### config.mk
export PLATFORM = ihp-sg13g2
export DESIGN_NAME = spi_master_cfg_flat
export DESIGN_NICKNAME = d
export VERILOG_FILES = /design/src/rtl/spi_pkg.sv /design/src/rtl/spi_master_cfg_if.sv /design/src/rtl/spi_clk_gen.sv /design/src/rtl/spi_master_cfg.sv /design/src/flat_wrapper.sv
export SDC_FILE = /design/constraint.sdc
export NUM_CORES = 1
export LEC_CHECK = 0
export BUFFER_PORTS_ARGS = -buffer_cell sg13g2_buf_2
export CAP_MARGIN = 20
export CELL_PAD_IN_SITES_DETAIL_PLACEMENT = 2
export CELL_PAD_IN_SITES_GLOBAL_PLACEMENT = 2
export CORE_AREA = 18 18 115 118
export CTS_CLUSTER_DIAMETER = 200
export DETAILED_ROUTE_END_ITERATION = 7
export DIE_AREA = 0 0 133 136
export GPL_TIMING_DRIVEN = 0
export PLACE_DENSITY_LB_ADDON = 0.1
export RECOVER_POWER = 25
export SLEW_MARGIN = 20
export SYNTH_ARGS = -nofsm -noshare
export SYNTH_HDL_FRONTEND = slang
export SYNTH_HIERARCHICAL = 1
export SYNTH_SLANG_ARGS = --single-unit
### constraint.sdc
create_clock -name clk -period 1.4 [get_ports clk]
set_clock_uncertainty 0.2 [all_clocks]
set_input_delay 0.14 -clock clk [delete_from_list [all_inputs] [get_ports clk]]
set_output_delay 0.14 -clock clk [all_outputs]
set_load 0.02 [all_outputs]
### src/rtl/spi_pkg.sv
// rtl/spi_pkg.sv - shared state, mode types and helpers for spi_master_cfg
package spi_pkg;

  typedef enum logic [2:0] {
    IDLE  = 3'd0,
    SETUP = 3'd1,
    XFER  = 3'd2,
    HOLD  = 3'd3,
    DONE  = 3'd4
  } spi_state_e;

  typedef struct packed {
    logic cpol;
    logic cpha;
  } spi_mode_t;

  localparam logic [1:0] MODE_0 = 2'b00;
  localparam logic [1:0] MODE_1 = 2'b01;
  localparam logic [1:0] MODE_2 = 2'b10;
  localparam logic [1:0] MODE_3 = 2'b11;

  // A single slave still gets a 1-bit select so the port never collapses to zero width.
  function automatic int cs_width(input int num_cs);
    return (num_cs > 1) ? $clog2(num_cs) : 1;
  endfunction

endpackage

### src/rtl/spi_master_cfg_if.sv
// rtl/spi_master_cfg_if.sv - command/response bundle between front-end and spi_master_cfg
interface spi_master_cfg_if #(
  parameter int DATA_W = 8,
  parameter int NUM_CS = 1
);
  import spi_pkg::*;

  localparam int CS_W = cs_width(NUM_CS);

  logic              start;
  logic [1:0]        mode;
  logic [CS_W-1:0]   cs_sel;
  logic [DATA_W-1:0] data2send;
  logic              busy;
  logic              done;
  logic [DATA_W-1:0] data2receive;

  modport master (
    output start, mode, cs_sel, data2send,
    input  busy, done, data2receive
  );

  modport slave (
    input  start, mode, cs_sel, data2send,
    output busy, done, data2receive
  );

endinterface

### src/rtl/spi_clk_gen.sv
// rtl/spi_clk_gen.sv - SCLK divider and edge sequencer for spi_master_cfg
module spi_clk_gen #(
  parameter int DATA_W  = 8,
  parameter int CLK_DIV = 4
) (
  input  logic clk,
  input  logic rst_n,
  input  logic run,
  input  logic xfer,
  input  logic load,
  input  logic cpol,
  output logic tick,
  output logic lead_pulse,
  output logic trail_pulse,
  output logic last_edge,
  output logic sclk
);

  localparam int DIV_W  = (CLK_DIV > 1) ? $clog2(CLK_DIV) : 1;
  localparam int EDGE_W = $clog2(2 * DATA_W);

  logic [DIV_W-1:0]  div_cnt;
  logic [EDGE_W-1:0] edge_cnt;
  logic              xfer_tick;

  assign tick        = run && (div_cnt == DIV_W'(CLK_DIV - 1));
  assign xfer_tick   = xfer && tick;
  // Even edge numbers leave the idle level, odd ones return to it.
  assign lead_pulse  = xfer_tick && !edge_cnt[0];
  assign trail_pulse = xfer_tick && edge_cnt[0];
  assign last_edge   = (edge_cnt == EDGE_W'(2 * DATA_W - 1));

  always_ff @(posedge clk or negedge rst_n) begin
    if (!rst_n) begin
      div_cnt <= '0;
    end else if (!run || tick) begin
      div_cnt <= '0;
    end else begin
      div_cnt <= div_cnt + DIV_W'(1);
    end
  end

  always_ff @(posedge clk or negedge rst_n) begin
    if (!rst_n) begin
      edge_cnt <= '0;
    end else if (!xfer) begin
      edge_cnt <= '0;
    end else if (tick) begin
      edge_cnt <= edge_cnt + EDGE_W'(1);
    end
  end

  always_ff @(posedge clk or negedge rst_n) begin
    if (!rst_n) begin
      sclk <= 1'b0;
    end else if (load) begin
      sclk <= cpol;
    end else if (xfer_tick) begin
      sclk <= ~sclk;
    end
  end

endmodule

### src/rtl/spi_master_cfg.sv
// rtl/spi_master_cfg.sv - run-time configurable SPI master, one full-duplex word per start
module spi_master_cfg
  import spi_pkg::*;
#(
  parameter int DATA_W    = 8,
  parameter int CLK_DIV   = 4,
  parameter int NUM_CS    = 1,
  parameter bit MSB_FIRST = 1'b1
) (
  input  logic              clk,
  input  logic              rst_n,
  spi_master_cfg_if.slave   cmd,
  output logic              sclk,
  output logic              mosi,
  input  logic              miso,
  output logic [NUM_CS-1:0] cs
);

  localparam int CS_W = cs_width(NUM_CS);

  localparam logic [2:0] ST_IDLE  = IDLE;
  localparam logic [2:0] ST_SETUP = SETUP;
  localparam logic [2:0] ST_XFER  = XFER;
  localparam logic [2:0] ST_HOLD  = HOLD;
  localparam logic [2:0] ST_DONE  = DONE;

  logic [2:0]        state;
  logic              cpha_q;
  logic [DATA_W-1:0] tx_sr;
  logic [DATA_W-1:0] rx_sr;
  logic              done_q;
  logic [DATA_W-1:0] rx_q;

  spi_mode_t         mode_in;
  logic [DATA_W-1:0] tx_ordered;
  logic              accept;
  logic              run;
  logic              tick;
  logic              lead_pulse;
  logic              trail_pulse;
  logic              last_edge;
  logic              sample_edge;
  logic              shift_edge;

  function automatic logic [DATA_W-1:0] bit_reverse(input logic [DATA_W-1:0] w);
    logic [DATA_W-1:0] r;
    r = '0;
    for (int i = 0; i < DATA_W; i++) begin
      r[i] = w[DATA_W-1-i];
    end
    return r;
  endfunction

  // A select beyond NUM_CS matches no line, so the frame runs with every cs released.
  function automatic logic [NUM_CS-1:0] cs_decode(input logic [CS_W-1:0] sel);
    logic [NUM_CS-1:0] r;
    r = '1;
    for (int i = 0; i < NUM_CS; i++) begin
      r[i] = (sel != CS_W'(i));
    end
    return r;
  endfunction

  assign mode_in    = spi_mode_t'(cmd.mode);
  // Internally the word is always shifted MSB first; LSB-first is a reversal at the edges.
  assign tx_ordered = MSB_FIRST ? cmd.data2send : bit_reverse(cmd.data2send);
  assign accept     = cmd.start && (state == ST_IDLE) && !done_q;
  assign run        = (state == ST_SETUP) || (state == ST_XFER) || (state == ST_HOLD);
  assign sample_edge = cpha_q ? trail_pulse : lead_pulse;
  assign shift_edge  = cpha_q ? lead_pulse : (trail_pulse && !last_edge);

  assign cmd.busy         = (state != ST_IDLE) || done_q;
  assign cmd.done         = done_q;
  assign cmd.data2receive = rx_q;

  spi_clk_gen #(
    .DATA_W  (DATA_W),
    .CLK_DIV (CLK_DIV)
  ) u_clk_gen (
    .clk         (clk),
    .rst_n       (rst_n),
    .run         (run),
    .xfer        (state == ST_XFER),
    .load        (accept),
    .cpol        (mode_in.cpol),
    .tick        (tick),
    .lead_pulse  (lead_pulse),
    .trail_pulse (trail_pulse),
    .last_edge   (last_edge),
    .sclk        (sclk)
  );

  always_ff @(posedge clk or negedge rst_n) begin
    if (!rst_n) begin
      state  <= ST_IDLE;
      cpha_q <= 1'b0;
      tx_sr  <= '0;
      rx_sr  <= '0;
      done_q <= 1'b0;
      rx_q   <= '0;
      mosi   <= 1'b0;
      cs     <= '1;
    end else begin
      done_q <= 1'b0;
      case (state)
        ST_IDLE: begin
          if (accept) begin
            cpha_q <= mode_in.cpha;
            // CPHA=1 re-drives the first bit on the first leading edge, so keep it in the register.
            tx_sr  <= mode_in.cpha ? tx_ordered : (tx_ordered << 1);
            rx_sr  <= '0;
            mosi   <= tx_ordered[DATA_W-1];
            cs     <= cs_decode(cmd.cs_sel);
            state  <= ST_SETUP;
          end
        end
        ST_SETUP: begin
          if (tick) begin
            state <= ST_XFER;
          end
        end
        ST_XFER: begin
          if (sample_edge) begin
            rx_sr <= {rx_sr[DATA_W-2:0], miso};
          end
          if (shift_edge) begin
            mosi  <= tx_sr[DATA_W-1];
            tx_sr <= tx_sr << 1;
          end
          if (tick && last_edge) begin
            state <= ST_HOLD;
          end
        end
        ST_HOLD: begin
          if (tick) begin
            state <= ST_DONE;
          end
        end
        ST_DONE: begin
          cs     <= '1;
          mosi   <= 1'b0;
          done_q <= 1'b1;
          rx_q   <= MSB_FIRST ? rx_sr : bit_reverse(rx_sr);
          state  <= ST_IDLE;
        end
        default: begin
          state <= ST_IDLE;
        end
      endcase
    end
  end

endmodule
### src/flat_wrapper.sv
// flat-port wrapper written by rule: the top's interface ports become plain ports
module spi_master_cfg_flat import spi_pkg::*;
#(
  parameter int DATA_W    = 8,
  parameter int CLK_DIV   = 4,
  parameter int NUM_CS    = 1,
  parameter bit MSB_FIRST = 1'b1
)
  (clk, rst_n, sclk, mosi, miso, cs, cmd_start, cmd_mode, cmd_cs_sel, cmd_data2send, cmd_busy, cmd_done, cmd_data2receive);
  spi_master_cfg_if #(.DATA_W(DATA_W), .NUM_CS(NUM_CS)) cmd_i ();
  input  logic clk;
  input  logic rst_n;
  output logic sclk;
  output logic mosi;
  input  logic miso;
  output logic [NUM_CS-1:0] cs;
  input wire logic [$bits(cmd_i.start)-1:0] cmd_start;
  input wire logic [$bits(cmd_i.mode)-1:0] cmd_mode;
  input wire logic [$bits(cmd_i.cs_sel)-1:0] cmd_cs_sel;
  input wire logic [$bits(cmd_i.data2send)-1:0] cmd_data2send;
  output wire logic [$bits(cmd_i.busy)-1:0] cmd_busy;
  output wire logic [$bits(cmd_i.done)-1:0] cmd_done;
  output wire logic [$bits(cmd_i.data2receive)-1:0] cmd_data2receive;
  assign cmd_i.start = cmd_start;
  assign cmd_i.mode = cmd_mode;
  assign cmd_i.cs_sel = cmd_cs_sel;
  assign cmd_i.data2send = cmd_data2send;
  assign cmd_busy = cmd_i.busy;
  assign cmd_done = cmd_i.done;
  assign cmd_data2receive = cmd_i.data2receive;
  spi_master_cfg #(.DATA_W(DATA_W), .CLK_DIV(CLK_DIV), .NUM_CS(NUM_CS), .MSB_FIRST(MSB_FIRST)) u_core (.clk(clk), .rst_n(rst_n), .cmd(cmd_i), .sclk(sclk), .mosi(mosi), .miso(miso), .cs(cs));
endmodule
==> summary.txt, run 1 <==
CTS
  – Cts bufs inserted: 9
  – Worst-Skew Late Latency: 0.23 ns
  – CTS tree: done
  – Clock-pin slew on the worst setup and hold paths: 0.05 ns
  – Number of levels the H-tree was split into: 3
  – Bufs on Longest Clock Path: 2
  – CTS Root Cell: sg13g2_buf_4
  – Clock Sinks: 38

STA
  – Number of max-fanout violations in the final report: 0
  – Highest clock rate: 639 MHz
  – Setup violators final: 19
  – Relative slew slack: 90.3%
  – Final period demand of the worst path: 1.57 ns
  – Share of the clock period used by the worst path: 112%
  – Number of hold violations in the final report: 0
  – Worst-margin pin slew: 0.244 ns
  – Final Worst Setup Slack: -0.165 ns
  – Number of max-slew violations in the final report: 0
  – Setup TNS: -2.05 ns
  – RSZ-0062 raised after global routing: yes

Synthesis
  – Flops & latches, synth: 38
  – Most frequent cell after synthesis: sg13g2_dfrbpq_1
  – List of most frequent post-synthesis cells: sg13g2_dfrbpq_1, sg13g2_mux2_1, sg13g2_nor2_1
  – Post-synthesis average cell area: 20.0 µm²
  – Synth Net Count: 180
  – Post-synthesis sequential area ratio: 56.5%
  – Synth Warn #: 5
  – Flip-flop cell with the highest count after synthesis: sg13g2_dfrbpq_1
  – Summed instance area of the synthesized netlist: 3290 µm²
  – Cell taking the most area after synthesis: sg13g2_dfrbpq_1
  – Area share of the leading cell type in the synthesized netlist: 56.5%
  – Leading cell types by total area after synthesis: sg13g2_dfrbpq_1, sg13g2_mux2_1, sg13g2_nor2_1
  – Synth Instances: 165
  – Library cells used by synthesis: 30

Setup path
  – Most frequent cell on the critical path: sg13g2_nor2_2
  – Sequence of cells on the critical path: buf_8 > buf_16 > nor2_2 > nand4_1 > nor2_2 > a22oi_1 > mux2_2 > a221oi_1
  – Critical Path RT: 1.29 ns
  – Max FO, Critical Path: 8
  – Category of the worst setup path capture point: flop
  – Startpoint type of the worst setup path: flop
  – Delay of the slowest cell on the worst path: 0.23 ns
  – Critical path class: flop to flop
  – Worst endpoint data arrival time: 1.45 ns
  – Cell with the biggest individual delay on the critical path: sg13g2_mux2_2

Outcome
  – Run status: finished with violations
  – Violated checks: setup timing

Place
  – Final GP Congestion: 0.473
  – HPWL after detailed placement: 4880 µm
  – IO buf count: 26
  – Placed standard-cell area: 3630 µm²

Global route
  – All-Layer GR Usage: 5.52%
  – Wire length of the first global-routing pass: 10700 µm
  – Overflow left after global routing: 0
  – Antenna violations before repair: 0
  – Maximum number of pins on one net before global-route repair: 9
  – Number of global-route vias before repair: 1574

Detailed routing
  – DRC errors left: 0
  – Metal4 Wirelength: 51 µm
  – Highest metal used: Metal4
  – Vias post-DR: 1459
  – Remaining antenna violation count: 0
  – Per-cell via count in the routed design: 5.88
  – Routed Metal2 length: 4170 µm
  – Violation count after the first detailed-route iteration: 88
  – Routed length per placed instance: 28.0 µm
  – Detailed-routed wire length on Metal3: 2720 µm
  – Pre-antenna DRT Iters: 4
  – Routed WL: 6940 µm

Die
  – Die width: 133 µm
  – N_taps: 0
  – Total die area: 18100 µm²
  – Cell Rows: 26
  – Core outline area: 9480 µm²
  – Initial core utilization: 34.7%
  – Number of top-level pins: 28
  – Die Ht: 136 µm

Finish
  – Fraction of layout instances using a drive strength above 1: 20.6%
  – Fillers: 615
  – Number of antenna cells inserted: 0
  – Post-layout instance area: 4250 µm²
  – Area overhead of the layout relative to synthesis: 29.0%
  – Layout net count: 263

Power
  – Pwr/cell area: 476 nW/µm²
  – Largest vdd supply drop: 3.72 mV
  – Standby leakage power: 0.348 µW

Job
  – Maximum capacitance violations: 0

Hold path
  – Class of the tightest hold or removal check: input port to flop
-- path summary, 6_finish.rpt --
check                                  from              end  slack (ns)  depth (start not counted)
hold reg to reg                   u_core/cs        u_core/cs        0.11                          2
setup / recovery            u_core/state[2]  u_core/tx_sr[6]       -0.17                          8
hold / removal             cmd_data2send[6]  u_core/tx_sr[6]       0.009                          4
setup reg to reg            u_core/state[2]  u_core/tx_sr[6]       -0.17                          8
min in group asynchronous             rst_n      u_core/mosi        0.29                          2
max in group asynchronous             rst_n  u_core/rx_sr[2]        0.11                          4
-- cell usage in the layout, fill, tap and decap left out, drive strengths merged, types with 3 or more instances in the layout --
master       count
dfrbpq          38
and2             9
inv             15
a21oi            4
a221oi           8
mux2            26
dlygate4sd3     11
nand2b           4
nand2            7
nor2            18
nor2b            4
xnor2            3
o21ai            9
buf             75
-- cell families (layout without fill, tap and decap cells) --
| logic type | after synthesis | in the layout | synth area share [%] |
|---|---|---|---|
| compound gates | 24 | 24 | 8.15 |
| xor+xnor | 5 | 5 | 2.20 |
| buf+inv | 18 | 101 | 3.80 |
| flops | 38 | 38 | 56.5 |
| mux | 26 | 26 | 14.4 |
| simple gates | 54 | 54 | 15.0 |
-- worst max-delay path, delay by kind of cell, from the launching register on --
| kind | cells | cell delay (ns) |
|---|---|---|
| AOI/OAI and AO/OA | 2 | 0.27 |
| buffers and inverters | 2 | 0.15 |
| DFF | 1 | 0.21 |
| and+or+nand+nor | 3 | 0.35 |
| muxes | 1 | 0.23 |
-- where the power goes --
part	internal, µW	switching, µW
registers	1440	4.34
logic	48.7	32.9
clock network	240	260
-- routing by layer --
metal,GRT usage [%],vias up
Metal2,15.9,673
Metal3,7.43,15
Metal1,-,771
Metal5,0,-
Metal4,0,0
-- registers in the layout, summed over array words and instances, names as in the netlist --
register	flops
u_core/cmd.data2receive	8
u_core/rx_sr	8
u_core/tx_sr	8
u_core/u_clk_gen/edge_cnt	4
u_core/state	3
u_core/u_clk_gen/div_cnt	2
u_core/cmd.done	1
u_core/cpha_q	1
u_core/cs	1
u_core/mosi	1
u_core/u_clk_gen/sclk	1
-- layout make-up --
cell class	instances	area, µm²	share of cell area [%]
Buffer	4	47.2	1.11
Clock buffer	9	131	3.07
Clock inverter	2	10.9	0.256
Inverter	13	70.8	1.67
Multi-Input combinational cell	109	1350	31.7
Sequential cell	38	1870	43.9
Timing Repair Buffer	73	775	18.2
-- repair_timing --
action,CTS,global route
cloned,0,0
resized for setup,14,13
endpoints found under the hold margin,9,0
pin swaps,12,12
setup endpoints to repair,34,27
setup buffers,10,14
hold buffers,11,0
-- through the flow --
step                setup slack (ns)  std cells  power (µW)  utilization, %  hold WS (ns)
global route                  -0.286        248        2100            44.8       0.00789
global placement              -0.348        191        1510            37.3        0.0744
detailed placement            -0.577        203        1520            38.2        0.0960
floorplan                    -0.0552        165        1480               -        0.0370
CTS                           -0.205        235        2040            43.3       0.00124
finish                        -0.165        248        2020            44.8       0.00908
No activity file was read; power rests on OpenSTA's default activity.
==> run 2: changes to the inputs <==
Settings changed: CORE_AREA 18 18 115 118 to 18 18 116 119, DIE_AREA 0 0 133 136 to 0 0 134 137, SYNTH_HIERARCHICAL 1 to unset.
==> summary.txt, run 2 <==
Setup path
  – FF-to-FF setup slack: 0.11 ns
  – Buffering stage count on the worst path with inverters included: 1
  – Start of the worst register-to-register path: u_core.u_clk_gen.edge_cnt[0]
  – Sequence of cells on the critical path: xor2_1 > nand2_2 > o21ai_1 > buf_4 > mux2_1
  – Cell family with most CP delay: flip-flops
  – Critical path class: flop to flop
  – Cell with the biggest individual delay on the critical path: sg13g2_dfrbpq_2
  – Critical Path RT: 1.31 ns
  – Destination of the worst register-to-register timing path: u_core.tx_sr[3]
  – Delay of the slowest cell on the worst path: 0.23 ns
  – Max FO, Critical Path: 8
  – Startpoint type of the worst setup path: flop
  – Category of the worst setup path capture point: flop
  – Reg2Reg Depth: 5
  – Worst endpoint data arrival time: 1.21 ns

STA
  – Number of max-fanout violations in the final report: 0
  – Number of max-slew violations in the final report: 0
  – Relative slew slack: 90.1%
  – RSZ-0062 raised after global routing: no
  – Setup violators final: 0
  – Final period demand of the worst path: 1.29 ns
  – Highest clock rate: 772 MHz
  – Share of the clock period used by the worst path: 92.5%
  – Number of hold violations in the final report: 0
  – Worst-margin pin slew: 0.248 ns

Place
  – Placed insts: 201
  – IO buf count: 26
  – HPWL after detailed placement: 4880 µm
  – Final GP Congestion: 0.483

Synthesis
  – Post-synthesis average cell area: 19.7 µm²
  – Synth Net Count: 180
  – Cell taking the most area after synthesis: sg13g2_dfrbpq_1
  – Synth Instances: 165
  – Most frequent cell after synthesis: sg13g2_dfrbpq_1
  – Flip-flop cell with the highest count after synthesis: sg13g2_dfrbpq_1
  – Synth Warn #: 1
  – Leading cell types by total area after synthesis: sg13g2_dfrbpq_1, sg13g2_mux2_1, sg13g2_o21ai_1
  – Post-synthesis sequential area ratio: 57.3%
  – Library cells used by synthesis: 28
  – Area share of the leading cell type in the synthesized netlist: 57.3%
  – Summed instance area of the synthesized netlist: 3250 µm²
  – List of most frequent post-synthesis cells: sg13g2_dfrbpq_1, sg13g2_nand2_1, sg13g2_mux2_1
  – Flops & latches, synth: 38

Global route
  – Routing layer with the top usage in global route: Metal2
  – Metal4 global-route usage: 0%
  – Metal3 GRT Util: 7.60%
  – Number of global-route vias before repair: 1512
  – All-Layer GR Usage: 5.13%
  – Maximum number of pins on one net before global-route repair: 9
  – GR Layer Usage Metal2: 13.6%
  – Antenna violations before repair: 0
  – Overflow left after global routing: 0
  – Wire length of the first global-routing pass: 10100 µm

Hold path
  – Min-Delay Endpoint: u_core.mosi
  – Class of the tightest hold or removal check: input port to flop
  – Start point of the worst min-delay path: cmd_data2send[7]
  – Hold path depth: 4

Finish
  – Most common cell after layout, fill and taps aside: sg13g2_dfrbpq_1
  – Area overhead of the layout relative to synthesis: 17.8%
  – Number of antenna cells inserted: 0
  – Fraction of layout instances using a drive strength above 1: 24.7%
  – Commonest cells after routing, fill and taps aside: sg13g2_dfrbpq_1, sg13g2_buf_2, sg13g2_mux2_1
  – Post-route core utilization: 40.0%
  – Post-route non-filler standard cell count: 219
  – Layout net count: 234

Detailed routing
  – Violation count after the first detailed-route iteration: 59
  – Routed WL: 6370 µm
  – DRC errors left: 0
  – Vias post-DR: 1306
  – Per-cell via count in the routed design: 5.96
  – Remaining antenna violation count: 0
  – Pre-antenna DRT Iters: 3
  – Routed length per placed instance: 29.1 µm

CTS
  – Clock-pin slew on the worst setup and hold paths: 0.04 ns
  – Worst-Skew Late Latency: 0.23 ns
  – Bufs on Longest Clock Path: 2
  – CTS Root Cell: sg13g2_buf_4
  – Clock Sinks: 38
  – Number of levels the H-tree was split into: 3
  – Cts bufs inserted: 9
  – CTS tree: done

Die
  – Number of top-level pins: 28
  – Cell Rows: 26
  – Total die area: 18400 µm²
  – Die width: 134 µm
  – N_taps: 0
  – Core outline area: 9580 µm²
  – Initial core utilization: 34.0%
  – Die Ht: 137 µm

Power
  – Largest vdd supply drop: 3.60 mV
  – Pwr/cell area: 522 nW/µm²
  – Standby leakage power: 0.371 µW

Outcome
  – Run status: complete, no violations

Job
  – Maximum capacitance violations: 0
## run 2: changes by cell type after synthesis, moves of 3 or more
cell / delta
sg13g2_o21ai_1: +13
sg13g2_a221oi_1: -7
sg13g2_nor2b_1: -3
sg13g2_nor3_1: +4
sg13g2_nand2b_1: -3
sg13g2_nand2_1: +20
sg13g2_nor2_1: -9
sg13g2_and2_1: -9
## run 2: worst max path at each step
stage | slack (ns) | cells after the start | startpoint | endpoint
global placement | 0.002 | 5 | u_core.state[0] | u_core.tx_sr[3]
global route | 0.02 | 5 | u_core.u_clk_gen.edge_cnt[0] | u_core.tx_sr[3]
detailed placement | -0.16 | 6 | u_core.state[2] | u_core.cmd.data2receive[4]
CTS | 0.02 | 5 | u_core.u_clk_gen.edge_cnt[0] | u_core.tx_sr[3]
floorplan | 0.16 | 6 | u_core.u_clk_gen.div_cnt[0] | u_core.tx_sr[1]
finish | 0.11 | 5 | u_core.u_clk_gen.edge_cnt[0] | u_core.tx_sr[3]
## run 2: kinds of logic (layout without fill, tap and decap cells)
logic type | count (synthesis) | in the layout | synth area share [%]
DFF | 38 | 38 | 57.3
and+or+nand+nor | 50 | 50 | 13.1
AOI/OAI and AO/OA | 27 | 27 | 7.92
muxes | 24 | 24 | 13.4
xor gates and xnor gates | 8 | 8 | 3.57
buffers and inverters | 18 | 72 | 4.80
## run 2: stage by stage
stage	worst slack, ns	power [µW]	hold WS, ns	cell area (µm²)	TNS, ns
2_1_floorplan	0.162	1480	0.0213	3250	0
3_3_place_gp	0.00196	1510	0.0710	3490	0
3_5_place_dp	-0.163	1520	0.0752	3560	-0.965
4_1_cts	0.0245	2020	0.0331	3780	0
5_1_grt	0.0180	2070	0.0209	3830	0
6_report	0.105	2000	0.0389	3830	0
## run 2: area by class of cell
| class | instances | area [µm²] |
|---|---|---|
| plain buffers | 7 | 96.2 |
| clock buffers | 9 | 131 |
| clock inverters | 2 | 10.9 |
| fillers | 643 | 5750 |
| inverters | 11 | 59.9 |
| multi-input cells | 109 | 1250 |
| flip-flops and latches | 38 | 1870 |
| repair buffers | 43 | 415 |
## run 2: timing repair
action,in CTS,in global routing
setup buffers,1,2
endpoints found under the hold margin,4,0
pin swaps,0,3
setup endpoints to repair,15,16
cloned,0,0
hold buffers,4,0
gates resized for setup,3,5
## run 2: worst reg2reg max path, stage by stage (launching register included)
cell and delay [ns]:
sg13g2_dfrbpq_2 0.23, sg13g2_xor2_1 0.22, sg13g2_nand2_2 0.10, sg13g2_o21ai_1 0.11, sg13g2_buf_4 0.16, sg13g2_mux2_1 0.17
## run 2: metal layers
metal   part of all wire [%]  routed length (µm)  vias up
Metal4                     0                   0        0
Metal1                     -                   -      694
Metal5                     0                   0        -
Metal3                    42                2660        0
Metal2                    58                3710      612
## run 2: where the power goes
part | switching (µW) | internal (µW)
Clock | 248 | 240
Combinational | 32.8 | 31.4
Sequential | 2.78 | 1440
Total | 284 | 1710
